**src/rtl/jamma_pkg.sv**
```systemverilog
// Shared defaults and FSM encoding for the capture/display SRAM arbiter.
package jamma_pkg;

  localparam int ADDR_W_DEF      = 16;
  localparam int DATA_W_DEF      = 8;
  localparam int WFIFO_DEPTH_DEF = 4;
  localparam int MAX_RD_RUN_DEF  = 3;

  typedef enum logic [2:0] {
    IDLE = 3'd0,
    RD1  = 3'd1,
    RD2  = 3'd2,
    WR1  = 3'd3,
    WR2  = 3'd4,
    WR3  = 3'd5
  } arb_state_e;

endpackage

```
**src/rtl/sram_wr_fifo.sv**
```systemverilog
// Synchronous write buffer for capture bytes; exposes occupancy so the arbiter derives full/empty.
module sram_wr_fifo #(
  parameter int WIDTH = 24,
  parameter int DEPTH = 4,
  localparam int AW   = $clog2(DEPTH)
) (
  input  logic             clk,
  input  logic             reset,
  input  logic             push_i,
  input  logic             pop_i,
  input  logic [WIDTH-1:0] wdata_i,
  output logic [WIDTH-1:0] rdata_o,
  output logic [AW:0]      count_o
);

  logic [WIDTH-1:0] mem_q [DEPTH];
  logic [AW-1:0]    wr_ptr_q, rd_ptr_q;
  logic [AW:0]      count_q;
  logic             full, empty, push_ok, pop_ok;

  assign full    = (count_q == (AW+1)'(DEPTH));
  assign empty   = (count_q == '0);
  // A push into a full buffer is still taken when the head leaves on the same edge.
  assign push_ok = push_i & (~full | pop_i);
  assign pop_ok  = pop_i & ~empty;

  // NOTE: sequential state uses non-blocking assignments so every flop samples pre-edge values.
  always_ff @(posedge clk) begin
    if (reset) begin
      wr_ptr_q <= '0;
      rd_ptr_q <= '0;
      count_q  <= '0;
    end else begin
      if (push_ok) wr_ptr_q <= wr_ptr_q + AW'(1);
      if (pop_ok)  rd_ptr_q <= rd_ptr_q + AW'(1);
      case ({push_ok, pop_ok})
        2'b10:   count_q <= count_q + (AW+1)'(1);
        2'b01:   count_q <= count_q - (AW+1)'(1);
        default: count_q <= count_q;
      endcase
    end
  end

  // NOTE: storage is deliberately not reset; pointers and count alone define validity.
  always_ff @(posedge clk) begin
    if (push_ok) mem_q[wr_ptr_q] <= wdata_i;
  end

  assign rdata_o = mem_q[rd_ptr_q];
  assign count_o = count_q;

endmodule

```
**src/rtl/sram_arbiter.sv**
```systemverilog
// Arbitrates one async SRAM between a buffered capture writer and a single-slot display reader.
module sram_arbiter
  import jamma_pkg::*;
#(
  parameter int ADDR_W      = ADDR_W_DEF,
  parameter int DATA_W      = DATA_W_DEF,
  parameter int WFIFO_DEPTH = WFIFO_DEPTH_DEF,
  parameter int MAX_RD_RUN  = MAX_RD_RUN_DEF
) (
  input  logic              clk,
  input  logic              reset,
  input  logic              wr_req,
  input  logic [ADDR_W-1:0] wr_addr,
  input  logic [DATA_W-1:0] wr_data,
  output logic              wr_full,
  input  logic              rd_req,
  input  logic [ADDR_W-1:0] rd_addr,
  output logic              rd_valid,
  output logic [DATA_W-1:0] rd_data,
  output logic [1:0]        overrun,
  output logic [ADDR_W-1:0] aMem,
  output logic [DATA_W-1:0] dMem_o,
  input  logic [DATA_W-1:0] dMem_i,
  output logic              dMem_oe,
  output logic              nCs,
  output logic              nOe,
  output logic              nWe
);

  localparam int CNT_W = $clog2(WFIFO_DEPTH) + 1;
  localparam int RUN_W = $clog2(MAX_RD_RUN + 1);

  arb_state_e        state_q, state_d;
  logic              slot_valid_q, slot_valid_d;
  logic [ADDR_W-1:0] slot_addr_q, slot_addr_d;
  logic [RUN_W-1:0]  run_q, run_d;
  logic [ADDR_W-1:0] amem_q, amem_d;
  logic [DATA_W-1:0] dmem_q, dmem_d;
  logic [1:0]        overrun_q, overrun_d;
  logic              rd_valid_q;
  logic [DATA_W-1:0] rd_data_q;

  logic [CNT_W-1:0]  fifo_count;
  logic [ADDR_W-1:0] head_addr;
  logic [DATA_W-1:0] head_data;
  logic              fifo_empty, fifo_pop;
  logic              rd_pending, grant_rd, grant_wr;
  logic [ADDR_W-1:0] rd_pend_addr;

  sram_wr_fifo #(
    .WIDTH (ADDR_W + DATA_W),
    .DEPTH (WFIFO_DEPTH)
  ) u_wr_fifo (
    .clk     (clk),
    .reset   (reset),
    .push_i  (wr_req),
    .pop_i   (fifo_pop),
    .wdata_i ({wr_addr, wr_data}),
    .rdata_o ({head_addr, head_data}),
    .count_o (fifo_count)
  );

  assign fifo_empty = (fifo_count == '0);
  assign wr_full    = (fifo_count == CNT_W'(WFIFO_DEPTH));
  assign fifo_pop   = (state_q == WR3);

  // A fresh rd_req in IDLE bypasses the slot so the access starts on the next edge.
  assign rd_pending   = slot_valid_q | rd_req;
  assign rd_pend_addr = slot_valid_q ? slot_addr_q : rd_addr;
  assign grant_rd     = (state_q == IDLE) & rd_pending &
                        (fifo_empty | (run_q < RUN_W'(MAX_RD_RUN)));
  assign grant_wr     = (state_q == IDLE) & ~grant_rd & ~fifo_empty;

  // NOTE: every always_comb output gets a default first so no latch is inferred.
  always_comb begin
    state_d      = state_q;
    slot_valid_d = slot_valid_q;
    slot_addr_d  = slot_addr_q;
    run_d        = run_q;
    amem_d       = amem_q;
    dmem_d       = dmem_q;
    overrun_d    = overrun_q;

    unique case (state_q)
      IDLE:    if (grant_rd) state_d = RD1; else if (grant_wr) state_d = WR1;
      RD1:     state_d = RD2;
      RD2:     state_d = IDLE;
      WR1:     state_d = WR2;
      WR2:     state_d = WR3;
      WR3:     state_d = IDLE;
      default: state_d = IDLE;
    endcase

    if (grant_rd) begin
      amem_d       = rd_pend_addr;
      slot_valid_d = 1'b0;
    end else if (grant_wr) begin
      amem_d = head_addr;
      dmem_d = head_data;
    end

    // Slot is free unless it holds a request whose access has not been granted yet.
    if (rd_req && !(grant_rd && !slot_valid_q)) begin
      if (!slot_valid_q || grant_rd) begin
        slot_valid_d = 1'b1;
        slot_addr_d  = rd_addr;
      end else begin
        overrun_d[1] = 1'b1;
      end
    end

    if (wr_req && wr_full && !fifo_pop) overrun_d[0] = 1'b1;

    if (fifo_empty)    run_d = '0;
    else if (grant_rd) run_d = run_q + RUN_W'(1);
    else if (grant_wr) run_d = '0;
  end

  always_ff @(posedge clk) begin
    if (reset) begin
      state_q      <= IDLE;
      slot_valid_q <= 1'b0;
      slot_addr_q  <= '0;
      run_q        <= '0;
      amem_q       <= '0;
      dmem_q       <= '0;
      overrun_q    <= '0;
      rd_valid_q   <= 1'b0;
      rd_data_q    <= '0;
    end else begin
      state_q      <= state_d;
      slot_valid_q <= slot_valid_d;
      slot_addr_q  <= slot_addr_d;
      run_q        <= run_d;
      amem_q       <= amem_d;
      dmem_q       <= dmem_d;
      overrun_q    <= overrun_d;
      rd_valid_q   <= (state_q == RD2);
      if (state_q == RD2) rd_data_q <= dMem_i;
    end
  end

  assign nCs      = (state_q == IDLE);
  assign nOe      = ~((state_q == RD1) | (state_q == RD2));
  assign nWe      = (state_q != WR2);
  assign dMem_oe  = (state_q == WR1) | (state_q == WR2) | (state_q == WR3);
  assign aMem     = amem_q;
  assign dMem_o   = dmem_q;
  assign rd_valid = rd_valid_q;
  assign rd_data  = rd_data_q;
  assign overrun  = overrun_q;

endmodule
```
**config.mk**
```make
export PLATFORM = ihp-sg13g2
export DESIGN_NAME = sram_arbiter
export DESIGN_NICKNAME = d
export VERILOG_FILES = /design/src/rtl/jamma_pkg.sv /design/src/rtl/sram_wr_fifo.sv /design/src/rtl/sram_arbiter.sv
export SDC_FILE = /design/constraint.sdc
export NUM_CORES = 1
export LEC_CHECK = 0
export BUFFER_PORTS_ARGS = -buffer_cell sg13g2_buf_1
export CAP_MARGIN = 0
export CORE_MARGIN = 22
export CORE_UTILIZATION = 50
export DETAILED_ROUTE_END_ITERATION = 7
export PLACE_DENSITY = 0.72
export SLEW_MARGIN = 15
export SYNTH_ARGS = -nofsm -noshare
export SYNTH_HDL_FRONTEND = slang
export SYNTH_SLANG_ARGS = --single-unit
```
**constraint.sdc**
```tcl
create_clock -name clk -period 2.2 [get_ports clk]
set_clock_uncertainty 0.15 [all_clocks]
set_input_delay 0.44 -clock clk [delete_from_list [all_inputs] [get_ports clk]]
set_output_delay 0.44 -clock clk [all_outputs]
set_load 0.03 [all_outputs]
```
**ihp-sg13g2_excerpts/config.mk**
```make
# From ihp-sg13g2/config.mk (excerpt)
# A value set with ?= is a default, which the design's own settings replace.
export DONT_USE_CELLS += \
sg13g2_lgcp_1 \
sg13g2_sighold \
sg13g2_slgcp_1 \
sg13g2_dfrbp_2
export MIN_ROUTING_LAYER    ?= Metal2
export MAX_ROUTING_LAYER    ?= Metal5
```
**ihp-sg13g2_excerpts/tech.lef**
```lef
# From ihp-sg13g2/lef/sg13g2_tech.lef (excerpt)
LAYER Metal1
  TYPE ROUTING ;
  DIRECTION HORIZONTAL ;
  PITCH 0.42 ;
  WIDTH 0.16 ;
END Metal1
LAYER Metal2
  TYPE ROUTING ;
  DIRECTION VERTICAL ;
  PITCH 0.48 ;
  WIDTH 0.20 ;
END Metal2
LAYER Metal3
  TYPE ROUTING ;
  DIRECTION HORIZONTAL ;
  PITCH 0.42 ;
  WIDTH 0.20 ;
END Metal3
LAYER Metal4
  TYPE ROUTING ;
  DIRECTION VERTICAL ;
  PITCH 0.48 ;
  WIDTH 0.20 ;
END Metal4
LAYER Metal5
  TYPE ROUTING ;
  DIRECTION HORIZONTAL ;
  PITCH 0.42 ;
  WIDTH 0.20 ;
END Metal5
# From ihp-sg13g2/lef/sg13g2_stdcell.lef (excerpt)
SITE CoreSite
  CLASS CORE ;
  SIZE 0.48 BY 3.78 ;
END CoreSite
```
**ihp-sg13g2_excerpts/setRC.tcl**
```tcl
# From ihp-sg13g2/setRC.tcl (excerpt)
# Resistance in kohm and capacitance in pF, per um of wire. Final timing uses extracted values instead.
set_layer_rc -layer Metal2 -resistance 2.53519E-03 -capacitance 1.69121E-04
set_layer_rc -layer Metal3 -resistance 1.54329E-03 -capacitance 1.82832E-04
set_layer_rc -layer Metal4 -resistance 6.31424E-04 -capacitance 1.66454E-04
set_layer_rc -layer Metal5 -resistance 6.84051E-04 -capacitance 8.57431E-05
set_wire_rc -signal -resistance 2.07259E-03 -capacitance 1.73072E-04
set_wire_rc -clock -resistance 2.48603E-03 -capacitance 1.44812E-04
```
**ihp-sg13g2_excerpts/cells.lib**
```liberty
/* Excerpt of the cell library that the flow read, with its values unchanged. It holds, for a
   selection of cell families, the type with the most instances after synthesis of run 1. Some cells
   of the worst setup path after synthesis of run 1 are included. Some of that path's arcs have
   their delay table, with only the index points near the path's slews and loads. Of an arc's
   conditions, only those that set its delay on the path are kept. Everything else is left out. */
/* ihp-sg13g2/lib/sg13g2_stdcell_typ_1p20V_25C.lib */
library (sg13g2_stdcell_typ_1p20V_25C) {
  delay_model : table_lookup;
  capacitive_load_unit (1,pf);
  leakage_power_unit : "1pW";
  time_unit : "1ns";
  voltage_unit : "1V";
  nom_temperature : 25;
  nom_voltage : 1.2;
  operating_conditions (sg13g2_stdcell_typ_1p20V_25C) {
    process : 1;
    temperature : 25;
    voltage : 1.2;
  }
  lu_table_template (TIMING_DELAY_7x7ds1) {
    variable_1 : input_net_transition;
    variable_2 : total_output_net_capacitance;
  }
  cell (sg13g2_a21o_1) {
    area : 12.7008;
    pin (X) {
      direction : "output";
      function : "((A1*A2)+B1)";
      timing () {
        related_pin : "B1";
        timing_sense : positive_unate;
        timing_type : combinational;
        when : "(A1 * !A2)";
        cell_rise (TIMING_DELAY_7x7ds1) {
          index_1 ("0.0186, 0.0966");
          index_2 ("0.001, 0.0234");
          values ( \
            "0.0528939, 0.119182", \
            "0.0869486, 0.154797" \
          );
        }
      }
    }
    pin (A1) {
      direction : "input";
      capacitance : 0.00271758;
    }
    pin (A2) {
      direction : "input";
      capacitance : 0.00280734;
    }
    pin (B1) {
      direction : "input";
      capacitance : 0.00263163;
    }
  }
  cell (sg13g2_a21oi_1) {
    area : 9.072;
    cell_leakage_power : 114.477;
    pin (Y) {
      direction : "output";
      function : "!((A1*A2)+B1)";
    }
    pin (A1) {
      direction : "input";
      capacitance : 0.00301392;
    }
    pin (A2) {
      direction : "input";
      capacitance : 0.00304949;
    }
    pin (B1) {
      direction : "input";
      capacitance : 0.00287829;
    }
  }
  cell (sg13g2_buf_4) {
    area : 14.5152;
    pin (X) {
      direction : "output";
      function : "A";
      timing () {
        related_pin : "A";
        timing_sense : positive_unate;
        timing_type : combinational;
        cell_rise (TIMING_DELAY_7x7ds1) {
          index_1 ("0.0186, 0.0966");
          index_2 ("0.001, 0.0936, 0.156");
          values ( \
            "0.0708627, 0.146472, 0.190494", \
            "0.112562, 0.189354, 0.233147" \
          );
        }
      }
    }
    pin (A) {
      direction : "input";
      capacitance : 0.00370215;
    }
  }
  cell (sg13g2_dfrbpq_1) {
    area : 48.9888;
    cell_leakage_power : 510.516;
    pin (Q) {
      direction : "output";
      function : "IQ";
    }
    pin (CLK) {
      direction : "input";
      capacitance : 0.00276968;
    }
    pin (D) {
      direction : "input";
      capacitance : 0.00141962;
    }
    pin (RESET_B) {
      direction : "input";
      capacitance : 0.00508666;
    }
    ff (IQ,IQN) {
      clear : "RESET_B'";
      clocked_on : "CLK";
      next_state : "D";
    }
  }
  cell (sg13g2_mux2_1) {
    area : 18.144;
    cell_leakage_power : 246.339;
    pin (X) {
      direction : "output";
      function : "(!S*A0)+(S*A1)";
    }
    pin (A0) {
      direction : "input";
      capacitance : 0.00278055;
    }
    pin (A1) {
      direction : "input";
      capacitance : 0.00288461;
    }
    pin (S) {
      direction : "input";
      capacitance : 0.00505031;
    }
  }
  cell (sg13g2_nand2_1) {
    area : 7.2576;
    cell_leakage_power : 81.2456;
    pin (Y) {
      direction : "output";
      function : "!(A*B)";
    }
    pin (A) {
      direction : "input";
      capacitance : 0.00288593;
    }
    pin (B) {
      direction : "input";
      capacitance : 0.00297812;
    }
  }
  cell (sg13g2_nand2b_2) {
    area : 14.5152;
    pin (Y) {
      direction : "output";
      function : "!(!A_N*B)";
      timing () {
        related_pin : "A_N";
        timing_sense : positive_unate;
        timing_type : combinational;
        cell_rise (TIMING_DELAY_7x7ds1) {
          index_1 ("0.0966, 0.174");
          index_2 ("0.001, 0.0468");
          values ( \
            "0.107314, 0.176272", \
            "0.133942, 0.204032" \
          );
        }
      }
    }
    pin (A_N) {
      direction : "input";
      capacitance : 0.00219968;
    }
    pin (B) {
      direction : "input";
      capacitance : 0.00561566;
    }
  }
  cell (sg13g2_nor2_1) {
    area : 7.2576;
    cell_leakage_power : 82.9235;
    pin (Y) {
      direction : "output";
      function : "!(A+B)";
      timing () {
        related_pin : "B";
        timing_sense : negative_unate;
        timing_type : combinational;
        cell_rise (TIMING_DELAY_7x7ds1) {
          index_1 ("0.0186, 0.0966, 0.174");
          index_2 ("0.001, 0.0234");
          values ( \
            "0.0354437, 0.167884", \
            "0.0583183, 0.203188", \
            "0.0706742, 0.236449" \
          );
        }
      }
    }
    pin (A) {
      direction : "input";
      capacitance : 0.00304068;
    }
    pin (B) {
      direction : "input";
      capacitance : 0.00291906;
    }
  }
  cell (sg13g2_nor3_1) {
    area : 9.072;
    pin (Y) {
      direction : "output";
      function : "!(A+B+C)";
      timing () {
        related_pin : "C";
        timing_sense : negative_unate;
        timing_type : combinational;
        cell_rise (TIMING_DELAY_7x7ds1) {
          index_1 ("0.0186, 0.0966, 0.174");
          index_2 ("0.001, 0.0234");
          values ( \
            "0.05497, 0.255903", \
            "0.079928, 0.28532", \
            "0.0963977, 0.315647" \
          );
        }
      }
    }
    pin (A) {
      direction : "input";
      capacitance : 0.00301098;
    }
    pin (B) {
      direction : "input";
      capacitance : 0.00302226;
    }
    pin (C) {
      direction : "input";
      capacitance : 0.00289876;
    }
  }
}
```
---- Word-level counts from Yosys, hierarchy flattened ----
Memories as Yosys holds them, arrays and structs flattened. A register that Yosys moved wholly into a read port is not among the register bits.
Index checks and enable logic that the tools add are counted.
storage, ports and cells
  memories ................................ 1
  register bits after elaboration ......... 64
  logic and storage cells ................. 79
  RAM bits ................................ 96
  bits of input ports ..................... 52
cells by class
  mux-type cells .......................... 16
  bitwise gates (word level) .............. 17
  eq/ne operators ......................... 10
  reduce and logical (&&, ||, !) cells .... 16
  order comparisons ....................... 1
  add/sub/neg operators ................... 5
memories
  name             depth  bits a word  rd ports  clocked after memory_dff  wr ports  RTL line            source
  u_wr_fifo.mem_q  4      24           1         1                         1         sram_wr_fifo.sv:16  logic [WIDTH-1:0] mem_q [DEPTH];
operators with widths
  cell                                                  number
  2-to-1 mux 16 bit                                     3
  one-hot mux 3 bit (4 select lines)                    1
  equality test 3 bit (second input constant)           3
  2-to-1 mux 2 bit                                      4
  adder 2 x 1 -> 2 bit (second input constant)          3
  bitwise AND 1 bit                                     6
  equality test 3 x 2 -> 1 bit (second input constant)  2
  logical NOT 3 bit                                     2
  2-to-1 mux 3 bit                                      2
  OR 1 bit                                              6
  one-hot mux 3 bit (2 select lines)                    1
  AND reduction 2 bit                                   3
  2-to-1 mux 1 bit                                      5
  inverter 1 bit                                        5
  logical AND 1 bit                                     4
  nonzero test 2 bit                                    2
  adder 3 x 1 -> 3 bit (second input constant)          1
  equality test 3 x 1 -> 1 bit (second input constant)  1
  logical NOT 1 bit                                     3
  != test 3 x 1 -> 1 bit (second input constant)        1
  != test 3 bit (second input constant)                 1
  subtractor 3 x 1 -> 3 bit (second input constant)     1
  equality test 2 x 1 -> 1 bit (second input constant)  1
  equality test 2 bit (second input constant)           1
  other kinds (3)                                       3

---- Logic depth before layout (Yosys ltp) ----
Gate-level depths: netlist of run 1.
  depth after elaboration ................. 9
  gate-level depth with buffers ........... 9

---- Cells and area by module ----
Synthesis of run 1 repeated with hierarchy kept, for this count alone.
second synthesis, totals
  cells, all modules ...................... 616
  area, all modules ....................... 14050.7 um^2
modules (own cells, without submodules)
  module        cells each  area an instance (um^2)  seq. area each (um^2)  times used
  sram_wr_fifo  286         8469.6                   5143.8                 1
  sram_arbiter  330         5581.1                   2792.4                 1

---- Worst setup path before layout of run 1 ----
Ideal clock, no wire load.
  kind .................................... in2reg
  start ................................... in rd_req
  end ..................................... reg amem_q[11] (netlist: aMem[11])
  path buffers ............................ 3
  cell stages on the path ................. 8
  data required time ...................... 1.919 ns
  path slack .............................. 0.781 ns
  data arrival time ....................... 1.138 ns
  path through ............................ buf_2 -> nor2_1 -> nand2b_2 -> a21o_1 -> buf_4 -> buf_4 -> nor2_1 -> nor3_1
on the way
  longest elaborated chain between the ends .. 7
  elaborated cells between the ends (all ways) .. 8
  classes of those cells .................. mux (1); bitwise (6); reduce/logical (1)
ends and longest elaborated chain
  item                               RTL line             source
  start, declared                    sram_arbiter.sv:16   input logic rd_req,
  OR 1 bit *                         sram_arbiter.sv:68   assign rd_pending = slot_valid_q | rd_req;
  bitwise AND 1 bit * (2 in series)  sram_arbiter.sv:70   assign grant_rd = (state_q == IDLE) & rd_pending &
  inverter 1 bit (no line)           n/a
  bitwise AND 1 bit (2 in series)    sram_arbiter.sv:72   assign grant_wr = (state_q == IDLE) & ~grant_rd & ~fifo_empty;
  nonzero test 2 bit (no line)       n/a
  end signal, assigned               sram_arbiter.sv:135  amem_q <= amem_d;
  end, declared                      sram_arbiter.sv:37   logic [ADDR_W-1:0] amem_q, amem_d;
Mark *: on every way between the ends. The rest lies on a longest branch, timed or not.
A chain may end at the register's enable or synchronous reset.

---- Final worst setup path of run 1 ----
  start ................................... reg u_wr_fifo.count_q[1] (netlist: u_wr_fifo.count_o[1])
  end ..................................... mem u_wr_fifo.mem_q[2][17]
on the way
  longest elaborated chain between the ends .. 6
ends and longest elaborated chain
  item                                    RTL line            source
  start, declared                         sram_wr_fifo.sv:18  logic [AW:0] count_q;
  start signal, assigned                  sram_wr_fifo.sv:37  2'b10: count_q <= count_q + (AW+1)'(1);
  start signal, assigned                  sram_wr_fifo.sv:38  2'b01: count_q <= count_q - (AW+1)'(1);
  start signal, assigned                  sram_wr_fifo.sv:39  default: count_q <= count_q;
  equality test 3 bit                     sram_wr_fifo.sv:21  assign full = (count_q == (AW+1)'(DEPTH));
  inverter 1 bit                          sram_wr_fifo.sv:24  assign push_ok = push_i & (~full | pop_i);
  OR 1 bit                                sram_wr_fifo.sv:24
  bitwise AND 1 bit                       sram_wr_fifo.sv:24
  2-to-1 mux 1 bit                        sram_wr_fifo.sv:46  if (push_ok) mem_q[wr_ptr_q] <= wdata_i;
  2-to-1 mux 1 bit (not written as such)  sram_wr_fifo.sv:46
  end, declared                           sram_wr_fifo.sv:16
Every way passes these cells.

---- Cells and area after synthesis of run 1, for the excerpt's cell types ----
instances and area
  cell type                      number  area (um^2)
  dfrbpq_1                       162     7936.2
  mux2_1                         131     2376.9
  nand2_1                        64      464.5
  nor2_1                         46      333.8
  a21oi_1                        41      372.0
  nor3_1                         14      127.0
  buf_4                          10      145.2
  nand2b_2                       1       14.5
  a21o_1                         1       12.7
  types not in the excerpt (24)  135     2277.1
  total                          605     14059.8

---- Cell delays on the worst setup path before layout of run 1 ----
Ideal clock, no wire load.
launch
  kind .................................... in2reg
  input arrival ........................... 0.4400 ns
arcs
  cell type  pins    edge in and out  slew at the input (ns)  fanout  output load (pF)  cell delay (ns)
  buf_2      A->X    fall->fall       0.0000                  9       0.0253            0.0849
  nor2_1     B->Y    fall->rise       0.0505                  3       0.0093            0.0957
  nand2b_2   A_N->Y  rise->rise       0.0985                  4       0.0144            0.1282
  a21o_1     B1->X   rise->rise       0.0490                  1       0.0039            0.0747
  buf_4      A->X    rise->rise       0.0325                  10      0.0317            0.1034
  buf_4      A->X    rise->rise       0.0487                  10      0.0301            0.1109
  nor2_1     A->Y    rise->fall       0.0478                  1       0.0028            0.0398
  nor3_1     C->Y    fall->rise       0.0256                  1       0.0014            0.0609
at the end point
  data arrival time ....................... 1.1385 ns
  data required time ...................... 1.9192 ns
  path slack .............................. 0.7808 ns

==> results of run 1 <==
kinds of logic after synthesis:
logic type | count (synthesis) | share of synthesized area
and+or+nand+nor | 172 | 0.106
DFF | 162 | 0.564
muxes | 155 | 0.234
buffers and inverters | 59 | 0.0559
AOI/OAI and AO/OA | 51 | 0.0339
xor gates and xnor gates | 5 | 0.00516
other | 1 | 0.000516
registers in the layout, summed over array words and instances (netlist names), named ones only:
name / cells
u_wr_fifo.rd_ptr_q: 2
run_q: 2
u_wr_fifo.mem_q: 96
overrun: 2
aMem: 16
slot_addr_q: 16
dMem_o: 8
slot_valid_q: 1
rd_data: 8
state_q: 3
rd_valid: 1
u_wr_fifo.count_o: 3
u_wr_fifo.wr_ptr_q: 2
layout make-up:
| class | instances | area, um^2 | area share |
|---|---|---|---|
| Clock buffer | 49 | 1500 | 0.0881 |
| Sequential cell | 162 | 7940 | 0.465 |
| Tie cell | 162 | 1180 | 0.0689 |
| Multi-Input combinational cell | 383 | 5330 | 0.312 |
| Inverter | 9 | 50.8 | 0.00298 |
| Clock inverter | 2 | 10.9 | 0.000638 |
| Timing Repair Buffer | 142 | 1070 | 0.0625 |
power breakdown:
group | total (uW) | internal (uW) | switching (uW)
logic | 989 | 539 | 451
registers | 5070 | 4840 | 236
clock network | 3100 | 2160 | 945
worst max-delay path, stage by stage (launching register included):
cell	delay (ns)
sg13g2_dfrbpq_1	0.19
sg13g2_buf_1	0.14
sg13g2_nor2_1	0.11
sg13g2_nand3_1	0.18
sg13g2_nand4_1	0.09
sg13g2_buf_1	0.24
sg13g2_buf_1	0.30
sg13g2_mux2_1	0.23
Yosys cell counts:
library cell	instances
sg13g2_nor2_1	46
sg13g2_nor4_1	4
sg13g2_buf_1	15
sg13g2_buf_4	10
sg13g2_nand4_1	2
sg13g2_a21oi_2	2
sg13g2_nand2b_1	8
sg13g2_buf_8	15
sg13g2_inv_1	8
sg13g2_nand2_1	64
sg13g2_dfrbpq_1	162
sg13g2_and3_2	1
sg13g2_a21o_1	1
sg13g2_or2_1	1
sg13g2_nand3_1	5
sg13g2_o21ai_1	7
sg13g2_tiehi	1
sg13g2_nand2b_2	1
sg13g2_nor3_1	14
sg13g2_and3_1	1
sg13g2_a21oi_1	41
sg13g2_inv_2	1
sg13g2_nand3b_1	2
sg13g2_or3_1	3
sg13g2_nor2b_1	5
sg13g2_xnor2_1	2
sg13g2_buf_2	9
sg13g2_nor3_2	12
sg13g2_mux2_1	131
sg13g2_and2_1	3
sg13g2_xor2_1	3
sg13g2_buf_16	1
sg13g2_mux4_1	24
cell usage in the layout, fill, tap and decap left out, drive strengths merged:
cell,instances
and2,3
nand2b,9
mux2,131
nand4,2
or3,3
or2,1
nor2b,5
o21ai,7
buf,191
nand3b,2
xor2,3
dfrbpq,162
tiehi,162
and3,2
nand2,64
nand3,5
nor3,26
mux4,24
nor4,4
a21oi,43
xnor2,2
inv,11
a21o,1
nor2,46
stage by stage:
step / total power [uW] / cell area (um^2) / cells / worst slack [ns]
2_1_floorplan: 5840 / 15200 / 766 / 0.781
3_3_place_gp: 6030 / 15600 / 858 / 0.500
3_5_place_dp: 6090 / 15600 / 858 / 0.435
4_1_cts: 9210 / 17100 / 909 / 0.452
5_1_grt: 9490 / 17100 / 909 / 0.298
6_report: 9160 / 17100 / 909 / 0.444
routing by layer:
metal	track usage	vias to the layer above
Metal2	0.190	2253
Metal3	0.117	54
Metal5	0	-
Metal4	0.000399	0
Metal1	-	2725
path summary, 6_finish.rpt:
kind                                      from                          endpoint  slack [ns]  cells past startpoint
max          u_wr_fifo.count_o[1]$_SDFFE_PP0P_  u_wr_fifo.mem_q[2][17]$_DFFE_PP_        0.44                      7
min reg2reg            overrun[1]$_SDFFE_PP0P_           overrun[1]$_SDFFE_PP0P_        0.14                      2
max reg2reg  u_wr_fifo.count_o[1]$_SDFFE_PP0P_  u_wr_fifo.mem_q[2][17]$_DFFE_PP_        0.44                      7
min                                  dMem_i[5]           rd_data[5]$_SDFFE_PP0P_        0.09                      3
==> impl_metrics.sql, run 1 <==
INSERT INTO impl_metrics (metric_group, metric, value, unit) VALUES
('floorplan', 'coreArea', '0.0279', 'mm^2'),
('worst_setup_path', 'critPathRequiredTime', '2.30', 'ns'),
('clocking', 'tritoncts_clock_tree', 'done', ''),
('floorplan', 'ioPinCount', '92', ''),
('sta', 'final.setup.tns', '0', 'ns'),
('synthesis', 'synth-seq-cells', '162', ''),
('sta', 'final.period_utilization', '0.798', ''),
('detailed_routing', 'drcViolationCount', '0', ''),
('detailed_routing', 'drt-metal2-wl', '13200', 'um'),
('detailed_routing', 'top_layer', 'Metal4', ''),
('detailed_routing', 'vias', '5032', ''),
('global_route', 'grt_antenna_before_repair', '0', ''),
('clocking', 'cts_clk_pin_slew_worst_paths', '0.03', 'ns'),
('detailed_routing', 'wl_cell', '26.5', 'um'),
('floorplan', 'tapcell.inserted', '0', ''),
('detailed_routing', 'route.antenna.remaining_nets', '0', ''),
('worst_setup_path', 'largest_fanout_of_any_net_on_the_critical_path', '8', ''),
('global_route', 'grt_pass1_vias', '5435', ''),
('finish', 'net_count_final', '961', ''),
('global_route', 'global_route.usage.total', '0.0747', ''),
('clocking', 'insertion_delay', '0.37', 'ns'),
('place', 'gpl.final_weighted_congestion', '0.556', ''),
('finish', 'final_cell_utilization_of_the_core', '0.613', ''),
('place', 'place.port_buffers', '91', ''),
('sta', 'setup_viol', '0', ''),
('detailed_routing', 'firstDrtPassIters', '4', ''),
('floorplan', 'floorplan.rows', '44', ''),
('sta', 'fanout_violations', '1', ''),
('clocking', 'holdBufCountCts', '0', ''),
('worst_setup_path', 'path_class', 'flop to flop', ''),
('sta', 'final-max-slew-violation-count', '0', ''),
('sta', 'setup_repair_after_global_routing_missed_its_margin', 'false', ''),
('sta', 'worst_hold_margin', '0.0932', 'ns'),
('synthesis', 'netlist_top_cells_area', 'sg13g2_dfrbpq_1, sg13g2_mux2_1, sg13g2_mux4_1', ''),
('worst_setup_path', 'worst_ep_arrival_time', '1.85', 'ns'),
('sta', 'timing_worst_slew_pin_value', '0.446', 'ns'),
('synthesis', 'yosysUniqueCellTypes', '33', ''),
('clocking', 'post_cts_resized', '0', ''),
('synthesis', 'syn-mean-instance-area', '23.2', 'um^2'),
('sta', 'final_period_minus_worst_setup_slack', '1.76', 'ns'),
('global_route', 'grt_pass1_wl', '38200', 'um'),
('detailed_routing', 'wl_metal4', '272', 'um'),
('flow_run', 'drv_cap', '0', ''),
('hold_path', 'class_of_the_tightest_hold_or_removal_check', 'input port to flop', ''),
('status', 'failing_checks', 'max-fanout violations', ''),
('detailed_routing', 'drt_wl_total', '24100', 'um'),
('clocking', 'clock_tree.buffer_depth', '3', ''),
('clocking', 'cts.root.buffer_cell', 'sg13g2_buf_8', ''),
('finish', 'layout_cell_share_with_drive_strength_beyond_1', '0.0770', ''),
('status', 'status', 'finished, violations left', ''),
('place', 'hpwlAfterDp', '18500', 'um'),
('clocking', 'clock_sink_count', '162', ''),
('synthesis', 'netlist.top_cell.by_area', 'sg13g2_dfrbpq_1', ''),
('worst_setup_path', 'worstSetupEndpointType', 'flop', ''),
('synthesis', 'syn_area', '0.0141', 'mm^2'),
('finish', 'layout.filler_cells', '1360', ''),
('power', 'max-vdd-ir-drop', '5.41', 'mV'),
('clocking', 'post-cts-setup-buffers', '0', ''),
('global_route', 'largest_net_degree_at_the_start_of_global_routing', '17', ''),
('finish', 'antenna_cells_inserted', '0', ''),
('detailed_routing', 'initialDrtViolationCount', '219', ''),
('clocking', 'htreeDepth', '5', ''),
('floorplan', 'dieHeight', '212', 'um'),
('synthesis', 'synth_top_area_frac', '0.564', ''),
('synthesis', 'synthesis.yosys.warnings', '1', ''),
('sta', 'maxClockFrequency', '0.570', 'GHz'),
('synthesis', 'ys_seq_area_frac', '0.564', ''),
('synthesis', 'syn_inst', '605', ''),
('detailed_routing', 'metal3_length', '10700', 'um'),
('global_route', 'globalRouteOverflowTotal', '0', ''),
('clocking', 'cts-buffers-inserted', '49', ''),
('detailed_routing', 'vias_per_cell', '5.54', ''),
('worst_setup_path', 'critical_path.startpoint_type', 'flop', ''),
('floorplan', 'initial_core_util', '0.505', ''),
('floorplan', 'dieArea', '0.0448', 'mm^2'),
('sta', 'hold_viol', '0', ''),
('sta', 'timing.max_slew.rel_slack', '0.822', ''),
('floorplan', 'die_w', '212', 'um'),
('finish', 'syn2layout_area_growth', '21.4', '%'),
('power', 'power_density', '537', 'mW/mm^2'),
('power', 'p_leak', '0.790', 'uW');
Note: power is estimated with default switching activity, not from simulation.
==> run 2, diff against run 1 <==
ABC_AREA = 1   (was default)
PLACE_DENSITY = 0.75   (was 0.72)
clock period = 1.5 ns   (was 2.2 ns; I/O delays follow)
==> impl_metrics.sql, run 2 <==
INSERT INTO impl_metrics (metric_group, metric, value, unit) VALUES
('global_route', 'largest_net_degree_at_the_start_of_global_routing', '17', ''),
('detailed_routing', 'initialDrtViolationCount', '257', ''),
('worst_setup_path', 'critPathRequiredTime', '1.05', 'ns'),
('status', 'status', 'finished, violations left', ''),
('finish', 'final_cell_utilization_of_the_core', '0.652', ''),
('global_route', 'grt_pass1_wl', '44000', 'um'),
('sta', 'maxClockFrequency', '0.695', 'GHz'),
('sta', 'final.period_utilization', '0.959', ''),
('synthesis', 'netlist_top_cells_count', 'sg13g2_nand2_1, sg13g2_o21ai_1, sg13g2_dfrbpq_1', ''),
('synthesis', 'yosysUniqueCellTypes', '26', ''),
('clocking', 'cts_clk_pin_slew_worst_paths', '0.03', 'ns'),
('detailed_routing', 'wl_metal4', '619', 'um'),
('synthesis', 'netlist_top_cells_area', 'sg13g2_dfrbpq_1, sg13g2_nand2_1, sg13g2_o21ai_1', ''),
('place', 'placed_cells_incl_taps', '1240', ''),
('detailed_routing', 'wl_cell', '21.7', 'um'),
('detailed_routing', 'drt-metal2-wl', '15100', 'um'),
('finish', 'largest-register', 'u_wr_fifo.mem_q', ''),
('synthesis', 'synth-compound-area-share', '0.156', ''),
('floorplan', 'die_w', '214', 'um'),
('floorplan', 'dieHeight', '214', 'um'),
('finish', 'largest_reg_flops', '96', ''),
('clocking', 'clock_sink_count', '162', ''),
('global_route', 'grt_antenna_before_repair', '0', ''),
('synthesis', 'main_combinational_cell_family_by_area_after_synthesis', 'simple AND/OR/NAND/NOR gates', ''),
('floorplan', 'dieArea', '0.0457', 'mm^2'),
('synthesis', 'synthFlopType', 'sg13g2_dfrbpq_1', ''),
('worst_setup_path', 'worstSetupEndpointType', 'output pin', ''),
('synthesis', 'synth-simple-area-share', '0.194', ''),
('detailed_routing', 'metal3_length', '12800', 'um'),
('finish', 'layout_common_cells', 'sg13g2_nand2_1, sg13g2_o21ai_1, sg13g2_tiehi, sg13g2_buf_1, sg13g2_dfrbpq_1', ''),
('synthesis', 'synth-xor-area-share', '0.00201', ''),
('synthesis', 'syn_inst', '944', ''),
('worst_setup_path', 'critical_path.startpoint_type', 'flop', ''),
('floorplan', 'tapcell.inserted', '0', ''),
('sta', 'worst_hold_margin', '0.0170', 'ns'),
('synthesis', 'netlist.top_cell.by_area', 'sg13g2_dfrbpq_1', ''),
('power', 'max-vdd-ir-drop', '19.9', 'mV'),
('sta', 'setup_viol', '0', ''),
('synthesis', 'ys_seq_area_frac', '0.551', ''),
('sta', 'fanout_violations', '1', ''),
('finish', 'syn2layout_area_growth', '27.4', '%'),
('global_route', 'globalRouteOverflowTotal', '0', ''),
('sta', 'postLayoutSetupSlackWorst', '0.0613', 'ns'),
('finish', 'net_count_final', '1361', ''),
('hold_path', 'hold_path_depth', '3', ''),
('detailed_routing', 'drcViolationCount', '0', ''),
('clocking', 'cts-buffers-inserted', '49', ''),
('clocking', 'tritoncts_clock_tree', 'done', ''),
('synthesis', 'count_leader_synth', 'sg13g2_nand2_1', ''),
('sta', 'final_period_minus_worst_setup_slack', '1.44', 'ns'),
('place', 'place.port_buffers', '91', ''),
('finish', 'commonest_non_fill_non_tap_cell_in_the_layout', 'sg13g2_nand2_1', ''),
('synthesis', 'synth.mux.area_fraction', '0.0101', ''),
('global_route', 'grt_pass1_vias', '7057', ''),
('detailed_routing', 'vias_per_cell', '5.26', ''),
('detailed_routing', 'firstDrtPassIters', '5', ''),
('worst_setup_path', 'worst_ep_arrival_time', '0.99', 'ns'),
('synthesis', 'syn-mean-instance-area', '15.3', 'um^2'),
('global_route', 'global_route.usage.total', '0.0832', ''),
('place', 'gpl.final_weighted_congestion', '0.538', ''),
('sta', 'setup_repair_after_global_routing_missed_its_margin', 'true', ''),
('clocking', 'insertion_delay', '0.37', 'ns'),
('power', 'p_leak', '0.724', 'uW'),
('finish', 'layout_cell_share_with_drive_strength_beyond_1', '0.0894', ''),
('worst_setup_path', 'largest_fanout_of_any_net_on_the_critical_path', '5', ''),
('flow_run', 'drv_cap', '0', ''),
('synthesis', 'syn_area', '0.0144', 'mm^2'),
('sta', 'final-max-slew-violation-count', '0', ''),
('hold_path', 'class_of_the_tightest_hold_or_removal_check', 'input port to flop', ''),
('clocking', 'clock_tree.buffer_depth', '3', ''),
('status', 'failing_checks', 'max-fanout violations', ''),
('sta', 'timing_worst_slew_pin_value', '0.188', 'ns'),
('finish', 'final_cell_count_no_fill', '1309', ''),
('floorplan', 'coreArea', '0.0282', 'mm^2'),
('finish', 'antenna_cells_inserted', '0', ''),
('sta', 'timing.max_slew.rel_slack', '0.925', ''),
('clocking', 'cts.root.buffer_cell', 'sg13g2_buf_8', ''),
('place', 'hpwlAfterDp', '21400', 'um'),
('sta', 'hold_viol', '0', ''),
('floorplan', 'initial_core_util', '0.511', ''),
('detailed_routing', 'drt_wl_total', '28500', 'um'),
('detailed_routing', 'vias', '6889', ''),
('power', 'finalPower', '14900', 'uW'),
('place', 'place_ws', '0.0114', 'ns'),
('floorplan', 'ioPinCount', '92', ''),
('power', 'power_density', '810', 'mW/mm^2'),
('detailed_routing', 'route.antenna.remaining_nets', '0', ''),
('worst_setup_path', 'rr_worst_depth', '11', ''),
('synthesis', 'synth-seq-cells', '162', ''),
('floorplan', 'floorplan.rows', '44', ''),
('clocking', 'htreeDepth', '5', ''),
('synthesis', 'synth_top_area_frac', '0.551', ''),
('synthesis', 'synthesis.yosys.warnings', '1', ''),
('worst_setup_path', 'path_class', 'flop to output pin', '');
[run 2: cell types whose count changed after synthesis, moves of 8 or more]
cell,change
sg13g2_buf_8,-8
sg13g2_nor2_1,-14
sg13g2_nor3_2,-12
sg13g2_mux2_1,-123
sg13g2_nand4_1,+14
sg13g2_o21ai_1,+156
sg13g2_inv_1,+95
sg13g2_nand2_1,+169
sg13g2_nor2b_1,+21
sg13g2_mux4_1,-24
sg13g2_a21oi_1,+37
sg13g2_buf_1,+20
[run 2: what timing repair did]
item,4_1_cts,5_1_grt
setup buffers,0,5
pin swaps,0,4
gates resized for setup,7,22
setup endpoints to repair,2,80
hold buffers,12,1
endpoints found under the hold margin,16,1
[run 2: critical path: stages (launching register included)]
cell and delay, ns:
sg13g2_dfrbpq_2 0.20, sg13g2_buf_8 0.09, sg13g2_nor3_2 0.10, sg13g2_a21o_1 0.13
sg13g2_buf_8 0.10
[run 2: stage by stage]
step / TNS (ns) / area (um^2)
final: 0 / 18400
after global routing: -0.0238 / 18400
after CTS: 0 / 18200
after detailed placement: 0 / 16500
after global placement: 0 / 16500
after floorplan: 0 / 15600
[run 2: cell families (layout without fill, tap and decap cells)]
kind of cell              Yosys count  count (layout)
muxes                               8               8
other                               1             162
DFF                               162             162
AOI/OAI and AO/OA                 246             246
xor gates and xnor gates            2               2
buffers and inverters             170             374
and+or+nand+nor                   355             355
[run 2: where the power goes]
| group | total, uW | switching (uW) | internal [uW] |
|---|---|---|---|
| registers | 7690 | 382 | 7310 |
| clock network | 4570 | 1410 | 3160 |
| logic | 2600 | 1660 | 947 |
| total | 14900 | 3450 | 11400 |
[run 2: area by class of cell]
class / count / area [um^2]
fillers: 1426 / 9820
clock inverters: 2 / 10.9
repair buffers: 217 / 1890
inverters: 106 / 584
flip-flops and latches: 162 / 7940
tie cells: 162 / 1180
multi-input cells: 611 / 5250
clock buffers: 49 / 1500
[run 2: path summary, 6_finish.rpt]
kind,start,to,slack [ns]
worst max-delay path,state_q[2]$_SDFFE_PP0P_,dMem_oe,0.06
worst min-delay path,wr_data[2],u_wr_fifo.mem_q[3][2]$_DFFE_PP_,0.02
worst max register to register,u_wr_fifo.count_o[0]$_SDFFE_PP0P_,aMem[9]$_SDFFE_PP0P_,0.09
worst min register to register,u_wr_fifo.mem_q[3][5]$_DFFE_PP_,u_wr_fifo.mem_q[3][5]$_DFFE_PP_,0.14
[run 2: metal layers]
layer | up-vias | part of all wire | track usage
Metal5 | - | 0.00025 | 0
Metal3 | 135 | 0.45 | 0.135
Metal2 | 3013 | 0.53 | 0.205
Metal1 | 3739 | - | -
Metal4 | 2 | 0.022 | 0.000196
==> run 3, diff against run 2 <==
PLACE_DENSITY = 0.72   (was 0.75)
clock period = 1.8 ns   (was 1.5 ns; I/O delays follow)
==> impl_metrics.sql, run 3 (synthesized netlist as in run 2, its figures left out) <==
INSERT INTO impl_metrics (metric_group, metric, value, unit) VALUES
('finish', 'final_cell_count_no_fill', '1280', ''),
('worst_setup_path', 'critical_path.reg2reg.startpoint', 'state_q[2]$_SDFFE_PP0P_', ''),
('place', 'gpl.final_weighted_congestion', '0.500', ''),
('detailed_routing', 'drt_wl_total', '27100', 'um'),
('place', 'hpwlAfterDp', '20800', 'um'),
('clocking', 'clock_tree.buffer_depth', '3', ''),
('status', 'failing_checks', 'max-fanout violations', ''),
('finish', 'antenna_cells_inserted', '0', ''),
('detailed_routing', 'firstDrtPassIters', '4', ''),
('floorplan', 'ioPinCount', '92', ''),
('clocking', 'htreeDepth', '5', ''),
('clocking', 'clock_sink_count', '162', ''),
('worst_setup_path', 'critical_path.startpoint_type', 'flop', ''),
('worst_setup_path', 'worstSetupStartpoint', 'state_q[2]$_SDFFE_PP0P_', ''),
('clocking', 'cts-buffers-inserted', '49', ''),
('sta', 'maxClockFrequency', '0.626', 'GHz'),
('floorplan', 'tapcell.inserted', '0', ''),
('detailed_routing', 'vias', '6680', ''),
('sta', 'setup_viol', '0', ''),
('clocking', 'cts_clk_pin_slew_worst_paths', '0.03', 'ns'),
('floorplan', 'floorplan.rows', '44', ''),
('sta', 'timing_worst_slew_pin_value', '0.241', 'ns'),
('finish', 'largest_reg_flops', '96', ''),
('finish', 'area_taken_by_multi_input_logic_gates', '0.00521', 'mm^2'),
('global_route', 'global_route.usage.total', '0.0813', ''),
('sta', 'timing.max_slew.rel_slack', '0.904', ''),
('finish', 'layout_cell_share_with_drive_strength_beyond_1', '0.0609', ''),
('global_route', 'largest_net_degree_at_the_start_of_global_routing', '17', ''),
('clocking', 'post-cts-setup-buffers', '0', ''),
('worst_setup_path', 'worstSetupEndpointType', 'flop', ''),
('finish', 'syn2layout_area_growth', '24.3', '%'),
('sta', 'hold_viol', '0', ''),
('hold_path', 'class_of_the_tightest_hold_or_removal_check', 'input port to flop', ''),
('floorplan', 'coreArea', '0.0282', 'mm^2'),
('worst_setup_path', 'critPathRequiredTime', '1.89', 'ns'),
('sta', 'final-max-slew-violation-count', '0', ''),
('clocking', 'insertion_delay', '0.37', 'ns'),
('detailed_routing', 'route.antenna.remaining_nets', '0', ''),
('detailed_routing', 'drcViolationCount', '0', ''),
('finish', 'net_count_final', '1332', ''),
('detailed_routing', 'wl_cell', '21.2', 'um'),
('flow_run', 'drv_cap', '0', ''),
('power', 'p_leak', '0.735', 'uW'),
('finish', 'commonest_non_fill_non_tap_cell_in_the_layout', 'sg13g2_nand2_1', ''),
('power', 'power_density', '684', 'mW/mm^2'),
('global_route', 'grt_pass1_vias', '6946', ''),
('sta', 'final.period_utilization', '0.887', ''),
('clocking', 'cts.root.buffer_cell', 'sg13g2_buf_8', ''),
('sta', 'fanout_violations', '1', ''),
('sta', 'final_period_minus_worst_setup_slack', '1.60', 'ns'),
('clocking', 'tritoncts_clock_tree', 'done', ''),
('worst_setup_path', 'largest_fanout_of_any_net_on_the_critical_path', '8', ''),
('floorplan', 'dieHeight', '214', 'um'),
('sta', 'final.setup.tns', '0', 'ns'),
('finish', 'layout.filler_cells', '1487', ''),
('floorplan', 'dieArea', '0.0457', 'mm^2'),
('global_route', 'globalRouteOverflowTotal', '0', ''),
('place', 'place.port_buffers', '91', ''),
('finish', 'layout_common_cells', 'sg13g2_nand2_1, sg13g2_buf_1, sg13g2_o21ai_1, sg13g2_dfrbpq_1, sg13g2_tiehi', ''),
('global_route', 'grt_antenna_before_repair', '0', ''),
('status', 'status', 'finished, violations left', ''),
('finish', 'largest-register', 'u_wr_fifo.mem_q', ''),
('worst_setup_path', 'critical_path.reg2reg.endpoint', 'u_wr_fifo.mem_q[1][7]$_DFFE_PP_', ''),
('detailed_routing', 'vias_per_cell', '5.22', ''),
('clocking', 'post_cts_resized', '0', ''),
('global_route', 'grt_pass1_wl', '42900', 'um'),
('power', 'finalPower', '12200', 'uW'),
('worst_setup_path', 'worst-r2r-setup-slack', '0.20', 'ns'),
('power', 'max-vdd-ir-drop', '12.2', 'mV'),
('floorplan', 'initial_core_util', '0.511', ''),
('detailed_routing', 'initialDrtViolationCount', '278', ''),
('place', 'placed_cells_incl_taps', '1224', ''),
('floorplan', 'die_w', '214', 'um'),
('worst_setup_path', 'critical_path.endpoint', 'u_wr_fifo.mem_q[1][7]$_DFFE_PP_', ''),
('finish', 'ff_latch_area', '0.00794', 'mm^2'),
('worst_setup_path', 'worst_ep_arrival_time', '1.68', 'ns'),
('worst_setup_path', 'path_class', 'flop to flop', ''),
('sta', 'setup_repair_after_global_routing_missed_its_margin', 'false', ''),
('worst_setup_path', 'rr_worst_depth', '8', '');
run 3: repair_timing:
| action | 4_1_cts | 5_1_grt |
|---|---|---|
| hold buffers | 5 | 0 |
| endpoints found under the hold margin | 5 | 0 |
| endpoints found under the setup margin | 0 | 0 |
run 3: layout make-up:
cell class / instances / area share
sequential: 162 / 0.443
multi-input combinational: 611 / 0.291
clock buffer: 49 / 0.0840
timing repair buffer: 188 / 0.0831
tie: 162 / 0.0657
inverter: 106 / 0.0325
clock inverter: 2 / 0.000608
run 3: worst min-delay path by stage:
| stage | from | to | slack [ns] | depth (start not counted) |
|---|---|---|---|---|
| 6_report | dMem_i[1] | rd_data[1]$_SDFFE_PP0P_ | 0.01 | 3 |
| 5_1_grt | dMem_i[5] | rd_data[5]$_SDFFE_PP0P_ | 0.008 | 3 |
| 4_1_cts | dMem_i[1] | rd_data[1]$_SDFFE_PP0P_ | 0.0005 | 3 |
| 3_5_place_dp | u_wr_fifo.mem_q[3][4]$_DFFE_PP_ | u_wr_fifo.mem_q[3][4]$_DFFE_PP_ | 0.13 | 2 |
| 3_3_place_gp | u_wr_fifo.mem_q[0][8]$_DFFE_PP_ | u_wr_fifo.mem_q[0][8]$_DFFE_PP_ | 0.13 | 2 |
| 2_1_floorplan | u_wr_fifo.mem_q[0][11]$_DFFE_PP_ | u_wr_fifo.mem_q[0][11]$_DFFE_PP_ | 0.12 | 2 |
run 3: report_power, final:
part	internal (uW)	total, uW	switching (uW)
sequential	6080	6390	306
clock	2640	3830	1190
combinational	682	2030	1340
total	9400	12200	2840
run 3: per-stage QoR:
step	utilization	hold slack, ns	setup slack (ns)	instance area (um^2)
2_1_floorplan	-	0.115	0.295	15600
3_3_place_gp	0.579	0.128	0.270	16300
3_5_place_dp	0.579	0.131	0.201	16300
4_1_cts	0.635	0.000484	0.198	17900
5_1_grt	0.635	0.00812	0.0513	17900
6_report	0.635	0.0139	0.203	17900
run 3: worst max-delay path: stages (launching register included):
cell and delay [ns]:
sg13g2_dfrbpq_1 0.24, sg13g2_nand3_1 0.21, sg13g2_a21oi_2 0.19, sg13g2_inv_2 0.06
sg13g2_nor2_2 0.09, sg13g2_nand2_2 0.12, sg13g2_buf_2 0.14, sg13g2_buf_1 0.15
sg13g2_o21ai_1 0.11
run 3: routing by layer:
metal   track usage  vias to the layer above  wire length, um  part of all wire
Metal1            -                     3675                -                 -
Metal2        0.192                     2900            13800              0.51
Metal3        0.138                      105            12900              0.47
Metal4     0.000882                        0              520             0.019
Metal5            0                        -                0                 0
